### config.mk
export PLATFORM = ihp-sg13g2
export DESIGN_NAME = ai_spawn_scheduler
export DESIGN_NICKNAME = d
export VERILOG_FILES = /design/src/rtl/ai_sched_pkg.sv /design/src/rtl/rr_pick.sv /design/src/rtl/ai_spawn_scheduler.sv
export SDC_FILE = /design/constraint.sdc
export NUM_CORES = 1
export LEC_CHECK = 0
export CAP_MARGIN = 20
export CORE_UTILIZATION = 25
export DETAILED_ROUTE_END_ITERATION = 16
export DONT_BUFFER_PORTS = 1
export GPL_ROUTABILITY_DRIVEN = 0
export SLEW_MARGIN = 20
export SYNTH_ARGS = -nofsm -noshare
export SYNTH_HDL_FRONTEND = slang
export SYNTH_HIERARCHICAL = 1
export SYNTH_SLANG_ARGS = --single-unit
### constraint.sdc
create_clock -name clk -period 1.4 [get_ports clk]
set_clock_uncertainty 0.2 [all_clocks]
set_input_delay 0.14 -clock clk [delete_from_list [all_inputs] [get_ports clk]]
set_output_delay 0.14 -clock clk [all_outputs]
set_load 0.1 [all_outputs]
### src/rtl/ai_sched_pkg.sv
// Shared types and constants for the AI car spawn scheduler.
package ai_sched_pkg;

  localparam int CAR_IDX_W = 4;

  localparam logic [10:0] LANE_X [4] = '{11'd140, 11'd180, 11'd220, 11'd260};

  typedef enum logic [1:0] {
    IDLE,
    PICK,
    GRANT,
    COOLDOWN
  } sched_state_e;

  typedef struct packed {
    logic                 valid;
    logic [CAR_IDX_W-1:0] car;
  } lane_owner_t;

endpackage

### src/rtl/rr_pick.sv
// Combinational round-robin finder: first set request at or after start, wrapping.
module rr_pick #(
  parameter int N = 4,
  parameter int W = (N > 1) ? $clog2(N) : 1
) (
  input  logic [N-1:0] req,
  input  logic [W-1:0] start,
  output logic [W-1:0] idx,
  output logic         found
);

  logic [W-1:0] j;

  always_comb begin
    idx   = '0;
    found = 1'b0;
    j     = '0;
    for (int unsigned i = 0; i < N; i++) begin
      j = W'((32'(start) + i) % N);
      if (!found && req[j]) begin
        found = 1'b1;
        idx   = j;
      end
    end
  end

endmodule

### src/rtl/ai_spawn_scheduler.sv
// Per-frame spawn scheduler: round-robin car choice, random-start lane probe,
// lane ownership tracking and frame-count cooldown between grants.
module ai_spawn_scheduler
  import ai_sched_pkg::*;
#(
  parameter int NUM_CARS         = 4,
  parameter int NUM_LANES        = 4,
  parameter int SPAWN_GAP_FRAMES = 16
) (
  input  logic                 clk,
  input  logic                 resetN,
  input  logic                 frame_start,
  input  logic [10:0]          random,
  input  logic [NUM_CARS-1:0]  spawn_req,
  input  logic [NUM_CARS-1:0]  lane_release,
  output logic [NUM_CARS-1:0]  spawn_grant,
  output logic [1:0]           spawn_lane,
  output logic [10:0]          spawn_x,
  output logic [NUM_LANES-1:0] lane_busy
);

  localparam int CAR_W  = (NUM_CARS > 1) ? $clog2(NUM_CARS) : 1;
  localparam int LANE_W = (NUM_LANES > 1) ? $clog2(NUM_LANES) : 1;
  localparam int CD_W   = (SPAWN_GAP_FRAMES > 0) ? $clog2(SPAWN_GAP_FRAMES + 1) : 1;
  localparam logic [LANE_W:0] LAST_PROBE = (LANE_W + 1)'(NUM_LANES - 1);

  sched_state_e          state_q, state_d;
  logic [CAR_W-1:0]      car_q, rr_ptr_q, pick_idx;
  logic                  pick_found;
  logic [LANE_W-1:0]     probe_q;
  logic [LANE_W:0]       probe_cnt_q;
  logic [CD_W-1:0]       cooldown_q;
  lane_owner_t           owner_q [NUM_LANES];
  lane_owner_t           owner_d [NUM_LANES];
  logic [NUM_LANES-1:0]  busy;
  logic                  start_search, probe_free;
  logic [CAR_IDX_W-1:0]  car_ext;
  logic                  unused_random;

  assign unused_random = ^random[10:LANE_W];
  assign car_ext       = CAR_IDX_W'(car_q);
  assign lane_busy     = busy;
  assign probe_free    = !busy[probe_q];
  assign start_search  = frame_start && pick_found && !(&busy) && (cooldown_q == '0);

  rr_pick #(
    .N(NUM_CARS),
    .W(CAR_W)
  ) u_rr_pick (
    .req  (spawn_req),
    .start(rr_ptr_q),
    .idx  (pick_idx),
    .found(pick_found)
  );

  always_comb begin
    busy = '0;
    for (int unsigned l = 0; l < NUM_LANES; l++) busy[l] = owner_q[l].valid;
  end

  // Releases are applied first so a grant write to the same lane overrides them.
  always_comb begin
    for (int unsigned l = 0; l < NUM_LANES; l++) begin
      owner_d[l] = owner_q[l];
      for (int unsigned c = 0; c < NUM_CARS; c++) begin
        if (lane_release[c] && owner_q[l].valid && owner_q[l].car == CAR_IDX_W'(c))
          owner_d[l].valid = 1'b0;
      end
      if (state_q == GRANT) begin
        if (probe_q == LANE_W'(l)) begin
          owner_d[l].valid = 1'b1;
          owner_d[l].car   = car_ext;
        end else if (owner_d[l].valid && owner_d[l].car == car_ext) begin
          owner_d[l].valid = 1'b0;
        end
      end
    end
  end

  always_comb begin
    state_d = state_q;
    case (state_q)
      IDLE:     if (start_search) state_d = PICK;
      PICK: begin
        if (probe_free)                     state_d = GRANT;
        else if (probe_cnt_q == LAST_PROBE) state_d = IDLE;
      end
      GRANT:    state_d = (SPAWN_GAP_FRAMES == 0) ? IDLE : COOLDOWN;
      COOLDOWN: if (frame_start && cooldown_q <= CD_W'(1)) state_d = IDLE;
      default:  state_d = IDLE;
    endcase
  end

  always_ff @(posedge clk or negedge resetN) begin
    if (!resetN) state_q <= IDLE;
    else         state_q <= state_d;
  end

  // Grant outputs are loaded on the PICK->GRANT edge so they are valid during GRANT.
  always_ff @(posedge clk or negedge resetN) begin
    if (!resetN) begin
      car_q       <= '0;
      rr_ptr_q    <= '0;
      probe_q     <= '0;
      probe_cnt_q <= '0;
      cooldown_q  <= '0;
      spawn_grant <= '0;
      spawn_lane  <= '0;
      spawn_x     <= '0;
      for (int unsigned l = 0; l < NUM_LANES; l++) owner_q[l] <= '0;
    end else begin
      spawn_grant <= '0;
      for (int unsigned l = 0; l < NUM_LANES; l++) owner_q[l] <= owner_d[l];
      case (state_q)
        IDLE: begin
          if (start_search) begin
            car_q       <= pick_idx;
            probe_q     <= random[LANE_W-1:0];
            probe_cnt_q <= '0;
          end
        end
        PICK: begin
          if (probe_free) begin
            spawn_grant <= NUM_CARS'(1) << car_q;
            spawn_lane  <= 2'(probe_q);
            spawn_x     <= LANE_X[probe_q];
          end else begin
            probe_q     <= probe_q + 1'b1;
            probe_cnt_q <= probe_cnt_q + 1'b1;
          end
        end
        GRANT: begin
          rr_ptr_q   <= (car_q == CAR_W'(NUM_CARS - 1)) ? '0 : car_q + 1'b1;
          cooldown_q <= CD_W'(SPAWN_GAP_FRAMES);
        end
        COOLDOWN: begin
          if (frame_start && cooldown_q != '0) cooldown_q <= cooldown_q - 1'b1;
        end
        default: ;
      endcase
    end
  end

endmodule

# [Yosys cells after proc, flatten, opt, wreduce, memory -nomap -nowiden]
# Cells that the tools add are included.
[word_totals] register_bits=45 in_bits=22 out_inout_bits=21
[classes] addsub=7 n_lt_le_gt_ge=7 eq_ne=29 shifts=1 mux=69 n_bitwise=2 n_reduce_logical=68
[op_table] operator="$logic_and 1x1->1" count=44
[op_table] operator="$mux 1" count=33
[op_table] operator="$mux 2" count=15
[op_table] operator="$eq 2x2->1 const B" count=13
[op_table] operator="$mux 5" count=5
[op_table] operator="$bmux 11 s2" count=1
[op_table] operator="$mux 11" count=2
[op_table] operator="$logic_not 4->1" count=4
[op_table] operator="$lt 2x3->1 const B" count=5
[op_table] operator="$reduce_and 2->1" count=7
[op_table] operator="$eq 2x1->1 const B" count=6
[op_table] operator="$bmux 1 s2" count=5
[op_table] operator="$pmux 5 s2" count=1
[op_table] operator="$eq 2x2->1" count=4
[op_table] operator="$mux 4" count=2
[op_table] operator="$ne 2x2->1 const B" count=4
[op_table] operator="$pmux 2 s4" count=1
[op_table] operator="$add 2x1->2 const B" count=3
[op_table] operator="$mux 3" count=2
[op_table] operator="$pmux 3 s2" count=1
[op_table] operator="$reduce_and 3->1" count=2
[op_table] operator="$le 5x1->1 const B" count=1
[op_table] operator="$logic_not 5->1" count=1
[op_table] operator="$reduce_bool 5->1" count=1
[op_table] operator="14 further kinds" count=20

# [Depth between registers and ports, before layout]
# Gate-level depths: netlist of run 1.
[logic_depth] depth_word=17 mapped_depth=6 mapped_depth_nobuf=5

# [By module]
# The synthesis of run 1 kept the hierarchy.
[by_module_without_submodules] mod="ai_spawn_scheduler" instances=1 cells_each=198 area_each_um2=3882.8 seq_area_each_um2=2008.5
[by_module_without_submodules] mod="rr_pick" instances=1 cells_each=14 area_each_um2=136.1 seq_area_each_um2=0.0

# [Least setup slack after synthesis of run 1]
# No wires, ideal clock.
[synth_timing] kind="register -> register" startpoint="register probe_q[1]" endpoint="register spawn_lane[0]" setup_ps=126 arrival_ps=947 required_time_ps=1074 setup_slack_ps=127 path_stages_with_launch=7 path_buffers=2 synth_period_minus_slack_ps=1273 cell_sequence="dfrbpq_1 -> buf_8 -> mux2_1 -> mux2_1 -> nor2b_2 -> buf_8 -> mux2_1"
[synth_between] elab_chain_cells=4
[synth_rtl] item="start, declared" line="ai_spawn_scheduler.sv:30" text="logic [LANE_W-1:0] probe_q;"
[synth_rtl] item="start signal, assigned" line="ai_spawn_scheduler.sv:118" text="probe_q <= random[LANE_W-1:0];"
[synth_rtl] item="start signal, assigned" line="ai_spawn_scheduler.sv:128" text="probe_q <= probe_q + 1'b1;"
[synth_rtl] item="$bmux 1 s2" line="ai_spawn_scheduler.sv:43" text="assign probe_free = !busy[probe_q];"
[synth_rtl] item="$mux 1 (not written as such)" line="ai_spawn_scheduler.sv:43"
[synth_rtl] item="$not 1->1 (no line)"
[synth_rtl] item="$reduce_and 2->1 (no line)"
[synth_rtl] item="end signal, assigned" line="ai_spawn_scheduler.sv:125" text="spawn_lane <= 2'(probe_q);"
[synth_rtl] item="end, declared" line="ai_spawn_scheduler.sv:17" text="output logic [1:0] spawn_lane,"
# No other way between the ends. The select of a mux whose other input is x is not followed.
# A chain may end at the register's enable or synchronous reset.

==> results.txt, run 1 <==
The worst hold path belongs to the class primary input to flop. The run finished, with violations left. The post-synthesis register bit count is 41. The startpoint identified for the worst register-to-register timing path is rr_ptr_q[1]. The number of cells produced by synthesis came out at 212. The share of the clock period used by the worst path after layout came out at 0.952. In this run the standard cell core region covers 0.0157 sq mm.

The detailed-routing iteration count for the pre-antenna-repair pass came out at 4. The net switching fraction of the power is 0.320. The largest driver fanout on the critical path came out at 4.

The Metal4 wirelength from detailed routing is 165 microns. The remaining routing DRC violations came out at 0. The library cell used most frequently in the layout, excluding fill and tap cells, is dfrbpq_1. The routed wire length on Metal3 is 2970 microns. Of the total power, the clock network draws 0.127.

The share of total power dissipated in sequential elements is 0.544. The post-synthesis instance area is 0.00402 sq mm. In this run the horizontal extent of the chip is 162 microns. The TritonCTS sink count is 41. The maximum number of pins on one net before global-route repair came out at 42. The number of buffer cells added on primary ports is 0. The count of endpoints failing hold in the final timing report was 0. The CTS tree is done. The highest layer touched by signal routing is Metal4.

The die boundary height is 162 microns. The later-pin clock latency in the skew report came out at 0.23 ns. The die outline area is 0.0262 sq mm. Timing would allow up to 750 MHz. The worst hold path begins at spawn_req[0]. Broken down by cell family, the worst path's largest delay share belongs to buffers and inverters. Once detail routing completed, the nets flagged for antenna violations numbered 0.

Clock tree synthesis inserted a total of 9 buffers. The clock passes through at most 2 buffers. The number of different library cells used by synthesis comes to 37. After layout, the minimum clock period comes to 1.33 ns.

The overall routing resource usage came out at 0.0386. The transition time of the tightest slew-check pin is 0.436 ns. The delay of the slowest critical-path stage came out at 0.42 ns. The clock transition at the registers of the reported paths came out at 0.04 ns. Of the synthesized area, sequential elements account for 0.500. The detailed-routing wirelength on Metal2 came out at 4010 microns. The post-placement cell count is 227. Among the stages of the critical path, the cell type that occurs most often is dlygate4sd3_1. For this design, the slowest cell found on the critical path is dlygate4sd3_1. The effective utilization at floorplan is 0.255.

IR analysis of the VDD net gives a maximum drop of 6.90 mV. For this block, the via count after detailed routing is 1,628. Once layout is complete, the cells apart from fillers number 260.

Setup repair after global routing left no endpoint under its margin. The total net switching power came out at 1.32 mW. The number of placed I/O pins is 43. The power per cell area came out at 906 mW/mm^2.

The number of max-fanout violations in the final report is 1. The number of nets in the final layout is 277. The required time at the endpoint of the critical path came out at 1.30 ns. The initial antenna violation count is 0. The number of max-slew violations in the final report was 0. The inserted tap cell count came out at 0. The share of power burned in combinational logic is 0.329. The buffer and inverter count on the worst path came out at 2. Of the cells placed in the final design, the portion with a size suffix greater than 1 is 0.115. STA classifies the critical path startpoint as a primary input. The number of placement rows came out at 33. The checks that failed: max-fanout violations. The max capacitance violation total is 0. Using the TritonRoute via totals, the vias-per-cell ratio works out to 6.26. The placed wire-length estimate is 5130 microns. The number of levels the H-tree was split into is 3. The average cell area after synthesis came out at 19.0 sq um. The total number of yosys warnings came out at 4. In the final timing run, aggregate negative setup slack is 0 ns. The relative slew slack came out at 0.826. The kind of critical path is primary input to flop.

The data arrival time at the worst-slack endpoint is 1.23 ns. The worst setup path is captured at a flop. The internal power came out at 2.80 mW. Walking the worst path, the cells encountered are dlygate4sd3_1, mux4_1, dlygate4sd3_1, o21ai_1.

The number of DRC markers in iteration 0 is 90. The tree is rooted in a buf_4. The final count of negative-setup-slack endpoints came out at 0. Among all flip-flop cells after synthesis, the most frequent one is dfrbpq_1.

The post-synthesis to final-layout area growth is 13.0%. The global route total overflow is 0. The total routed wirelength is 7140 microns.

The count of inserted antenna diode cells is 0. Tracing the worst setup path back leads to its startpoint at lane_release[1]. At the end of the flow the core is filled with cells to 0.288. The mean routed wirelength per cell is 27.5 microns. Leaving out fill and tap cells, the most frequent cells in the layout are dfrbpq_1, mux2_1, inv_1, buf_1, o21ai_1. The first-pass GRT wire length is 11,200 microns.

The number of global-route vias before repair is 1,689. Summed over all cells, the static leakage comes to 721 nW.
tightest hold or removal path, delay by kind of cell:
family / cells / cell delay, ns
AOI/OAI and AO/OA: 1 / 0.08
and+or+nand+nor: 1 / 0.07
muxes: 1 / 0.11
Yosys cell counts (all sizes together), types with 3 or more instances:
cell | count | area [sq um]
nor2 | 5 | 39.9
dfrbpq | 41 | 2010
buf | 16 | 198
nand3 | 7 | 63.5
o21ai | 17 | 154
and3 | 6 | 76.2
nor3 | 4 | 36.3
nand2b | 6 | 54.4
a21o | 4 | 50.8
mux2 | 22 | 399
a21oi | 11 | 105
nand2 | 15 | 112
inv | 13 | 76.2
nor2b | 7 | 74.4
xnor2 | 9 | 131
a221oi | 3 | 43.5
nor4 | 3 | 43.5
mux4 | 4 | 152
and2 | 8 | 72.6
logic make-up (layout without fill, tap and decap cells):
family | Yosys count | in the layout | synth area share
muxes | 26 | 26 | 0.137
DFF | 41 | 41 | 0.500
AOI/OAI and AO/OA | 36 | 36 | 0.0907
other | 1 | 4 | 0.00181
xor gates and xnor gates | 9 | 9 | 0.0325
buffers and inverters | 29 | 74 | 0.0682
and+or+nand+nor | 70 | 70 | 0.170
stage by stage:
stage	area (sq um)	worst slack, ns	hold WS [ns]	total power, mW
after floorplan	4040	0.127	0.0370	3.33
after global placement	4060	0.107	0.0613	3.51
after detailed placement	4060	0.0853	0.0577	3.54
after CTS	4480	0.0641	-0.183	4.12
after global routing	4540	0.00713	0.00665	4.32
final	4540	0.0672	0.0150	4.11
power by group through the flow:
stage	Sequential (mW)	Clock (mW)	Combinational [mW]
2_1_floorplan	2.47	0	0.861
3_3_place_gp	2.25	0	1.26
3_5_place_dp	2.26	0	1.27
4_1_cts	2.24	0.539	1.33
5_1_grt	2.27	0.584	1.47
6_report	2.24	0.524	1.35
per-layer routing:
metal   global-route usage  vias to the layer above
Metal3              0.0550                       27
Metal5                   0                        -
Metal1                   -                      867
Metal4                   0                        0
Metal2               0.106                      734
layout make-up:
type                            instances  area (sq um)
Clock inverter                          7          38.1
Inverter                               13          76.2
Timing Repair Buffer                   45           528
Clock buffer                            9           131
Fill cell                            1059         11200
Multi-Input combinational cell        141          1730
Sequential cell                        41          2010
Tie cell                                4          29.0
state kept, by name (all words and copies together), names as in the netlist:
register	count
lane_busy	4
spawn_lane	2
car_q	2
rr_ptr_q	2
probe_cnt_q	3
spawn_x	7
state_q	2
probe_q	2
owner_q	8
cooldown_q	5
spawn_grant	4
path summary, 6_finish.rpt:
kind                                        to  slack (ns)  depth (start not counted)
worst max-delay path              lane_busy[1]        0.07                          4
worst min-delay path                  car_q[0]        0.02                          3
worst max register to register        car_q[0]        0.07                          5
worst min register to register      spawn_x[2]        0.11                          1
max in group asynchronous          owner_q[16]        0.60                          2
min in group asynchronous       probe_cnt_q[2]        0.36                          2
what timing repair did:
action / 4_1_cts / 5_1_grt
endpoints found under the setup margin: 0 / 5
hold buffers: 15 / 2
setup buffers: 0 / 0
resized for setup: 0 / 2
hold endpoints to repair: 56 / 41
Note: power is estimated with default switching activity, not from simulation.
==> inputs of run 2 (changes only) <==
--- a/config.mk
+++ b/config.mk
@@ -6,6 +6,7 @@
 export NUM_CORES = 1
 export LEC_CHECK = 0
 export CAP_MARGIN = 20
+export CORE_ASPECT_RATIO = 0.8
 export CORE_UTILIZATION = 25
 export DETAILED_ROUTE_END_ITERATION = 16
 export DONT_BUFFER_PORTS = 1
==> run 2 against run 1 <==
  * The flow still finishes with violations (max-fanout violations)
  * Via count fell by 1.9%
  * Critical path depth rose by 1
  * Critical path type is now flop to flop
  * Design area fell by 1.2%
  * Wire length rose by 2.2%
  * Global-route usage rose by 0.052 points
  * Clock power rose by 56%
  * Fmax fell by 0.65%
  * Final cell count fell by 3.1%
  * Count of clock-buffer cells in the layout did not move
  * Core utilization rose by 0.15 points
  * Register-to-register slack barely moved
==> results.txt, run 2 (synthesis results as in run 1) <==
The post-synthesis to final-layout area growth came out at 11.6%. The minimum period implied by the final worst setup slack is 1.34 ns (+0.00873 ns). The count of inserted antenna diode cells is 0 (unchanged).

The power per cell area came out at 984 mW/mm^2 (+8.6%). The chip width came to 177 microns (+9.2%). The peak supply drop came to 10.9 mV (+58%). The number of DRC markers in iteration 0 came out at 71 (-21%). The number of placement rows is 29 (-12%). The routed wire length on Metal3 is 3760 microns (+26%). The post-CTS repair timing setup buffer count came to 0 (unchanged). The post-placement cell count is 229 (+0.88%). The via count of the routed design is 1,597 (-1.9%).

The delay of the slowest critical-path stage came to 0.21 ns (-0.21 ns). The non-filler instance count after layout came out at 252 (-3.1%). The die boundary height is 148 microns (-8.3%). The first-pass GRT wire length came to 11,200 microns (-0.19%). The later-pin clock latency in the skew report came out at 0.18 ns (-0.05 ns). The share of power burned in combinational logic is 0.310 (-0.019). The net switching fraction of the power is 0.314 (-0.00556). The internal power came to 3.02 mW (+8.1%). The Metal4 wirelength from detailed routing came out at 106 microns (-36%). The number of levels the H-tree was split into came out at 3 (unchanged). The ratio of cells with drive above 1 in the final layout is 0.131 (+0.0156). Leaving out fill and tap cells, the most frequent cell in the layout is dfrbpq_1. The number of max-slew violations in the final report came to 0 (unchanged). The global route total overflow is 0 (unchanged).

The overall routing resource usage came out at 0.0392 (+0.000523). The required time at the endpoint of the critical path came to 1.26 ns (-0.04 ns). The data arrival time at the worst-slack endpoint came to 1.20 ns (-0.03 ns). STA classifies the critical path endpoint as a flop. The largest registers in the layout are owner_q: 8 flops, spawn_x: 7 flops, cooldown_q: 5 flops.

The initial antenna violation count is 0 (unchanged). The most numerous cell type found on the critical path is mux2_1. The number of nets still failing antenna checks after routing is 0 (unchanged). The largest driver fanout on the critical path came to 8 (+4).

The number of max-fanout violations in the final report came out at 1 (unchanged). The number of nets in the final layout came out at 269 (-2.9%). The number of buffers created by CTS came out at 9 (unchanged). The worst-case clock buffer depth came to 2 (unchanged). The clock transition at the registers of the reported paths is 0.03 ns (about the same). The critical path goes through mux2_1, mux2_1, nor2b_2, buf_4, mux2_1. The count of endpoints failing hold in the final timing report is 0 (unchanged). The clock tree root buffer cell is buf_8. The inserted tap cell count came out at 0 (unchanged). The max capacitance violation total came to 0 (unchanged). The number of flip-flops in the largest register is 8 (unchanged). The slowest stage of the critical path belongs to the cell dfrbpq_1. The via density per instance came out at 6.34 (+1.2%). The clock network fraction of total power came out at 0.186 (+0.059). The die outline area came out at 0.0262 sq mm (+0.21%). The placed wire-length estimate came out at 5360 microns (+4.4%). The total routed wirelength was 7300 microns (+2.2%).

The total net switching power is 1.39 mW (+5.4%). The worst setup path is of the flop to flop kind. The number of global-route vias before repair is 1,691 (+0.12%). The mean routed wirelength per cell came out at 29.0 microns (+5.4%). The register with the most flip-flops in the final layout is owner_q. The summed negative setup slack over all endpoints came to 0 ns (unchanged). The total of fill cells in the finished design is 1,032 (-2.5%). The maximum number of pins on one net before global-route repair is 42 (unchanged). The post-route worst hold slack is 0.00881 ns (-0.00620 ns). The CTS tree is done.

The share of the clock period used by the worst path after layout is 0.958 (+0.00623). In the layout the commonest cells are dfrbpq_1, mux2_1, inv_1, o21ai_1, buf_1. In this run the worst hold path is classified as primary input to flop. The final cell area excluding filler cells came out at 0.00449 sq mm (-1.2%). The number of buffer cells added on primary ports was 0 (unchanged). The core outline area is 0.0155 sq mm (-1.8%). The fmax was 745 MHz (-0.65%). The final count of negative-setup-slack endpoints came to 0 (unchanged). The remaining routing DRC violations came out at 0 (unchanged).

The detailed-routing wirelength on Metal2 is 3430 microns (-14%). The run finished, with violations left. The TritonCTS sink count is 41 (unchanged). Setup repair after global routing left no endpoint under its margin. The final reports fail on max-fanout violations. The placed standard-cell area is 0.00409 sq mm (+0.67%). The number of placed I/O pins is 43 (unchanged). The relative slew slack came out at 0.809 (-0.0168). The transition time of the tightest slew-check pin is 0.478 ns (+0.0422 ns). STA classifies the critical path startpoint as a flop. The effective utilization at floorplan came out at 0.260 (+0.00458). The leakage power total came out at 708 nW (-1.8%). The relative contribution of sequential cells to total power is 0.505 (-0.039). The detailed-routing iteration count for the pre-antenna-repair pass came out at 6 (+2).
==> run 2: final timing paths <==
kind / start / endpoint / slack [ns] / cells past startpoint
hold / removal: frame_start / probe_q[1] / 0.009 / 3
min in group asynchronous: resetN / spawn_x[2] / 0.43 / 2
hold reg to reg: spawn_x[2] / spawn_x[2] / 0.11 / 1
setup / recovery: probe_q[1] / spawn_x[5] / 0.06 / 5
max in group asynchronous: resetN / lane_busy[1] / 0.54 / 2
setup reg to reg: probe_q[1] / spawn_x[5] / 0.06 / 5
==> run 2: final cells by class <==
cell class / count / area (sq um) / area share
sequential: 41 / 2010 / 0.448
timing repair buffer: 37 / 390 / 0.0870
clock buffer: 9 / 212 / 0.0473
multi-input combinational: 141 / 1730 / 0.386
inverter: 13 / 76.2 / 0.0170
tie: 4 / 29.0 / 0.00647
clock inverter: 7 / 38.1 / 0.00850
==> run 2: power by group through the flow <==
stage | Combinational, mW | Clock, mW | Sequential (mW)
after CTS | 1.35 | 0.834 | 2.23
final | 1.37 | 0.818 | 2.23
after global routing | 1.48 | 0.878 | 2.27
after global placement | 1.31 | 0 | 2.23
after floorplan | 0.861 | 0 | 2.47
after detailed placement | 1.33 | 0 | 2.24
==> run 2: per-layer routing <==
metal,part of all wire,vias to the layer above,global-route usage
Metal1,-,841,-
Metal2,0.47,733,0.0850
Metal3,0.51,23,0.0725
Metal4,0.015,0,0
Metal5,0,-,0
==> run 2: stage by stage <==
stage                     utilization  total power [mW]  worst slack, ns
final                           0.290              4.41           0.0584
after global routing            0.290              4.62          0.00587
after CTS                       0.286              4.41           0.0569
after detailed placement        0.264              3.57           0.0666
after global placement          0.264              3.54           0.0762
after floorplan                     -              3.33            0.127
==> run 2: worst max-delay path, delay by kind of cell, from the launching register on <==
| kind | cells | cell delay, ns |
|---|---|---|
| AND/OR/NAND/NOR | 1 | 0.13 |
| buffers and inverters | 1 | 0.17 |
| flip-flops | 1 | 0.21 |
| multiplexers | 3 | 0.51 |
==> run 2: timing repair <==
| action | 4_1_cts | 5_1_grt |
|---|---|---|
| hold endpoints to repair | 47 | 41 |
| hold buffers | 5 | 2 |
| endpoints found under the setup margin | 0 | 1 |
| gates resized for setup | 0 | 1 |
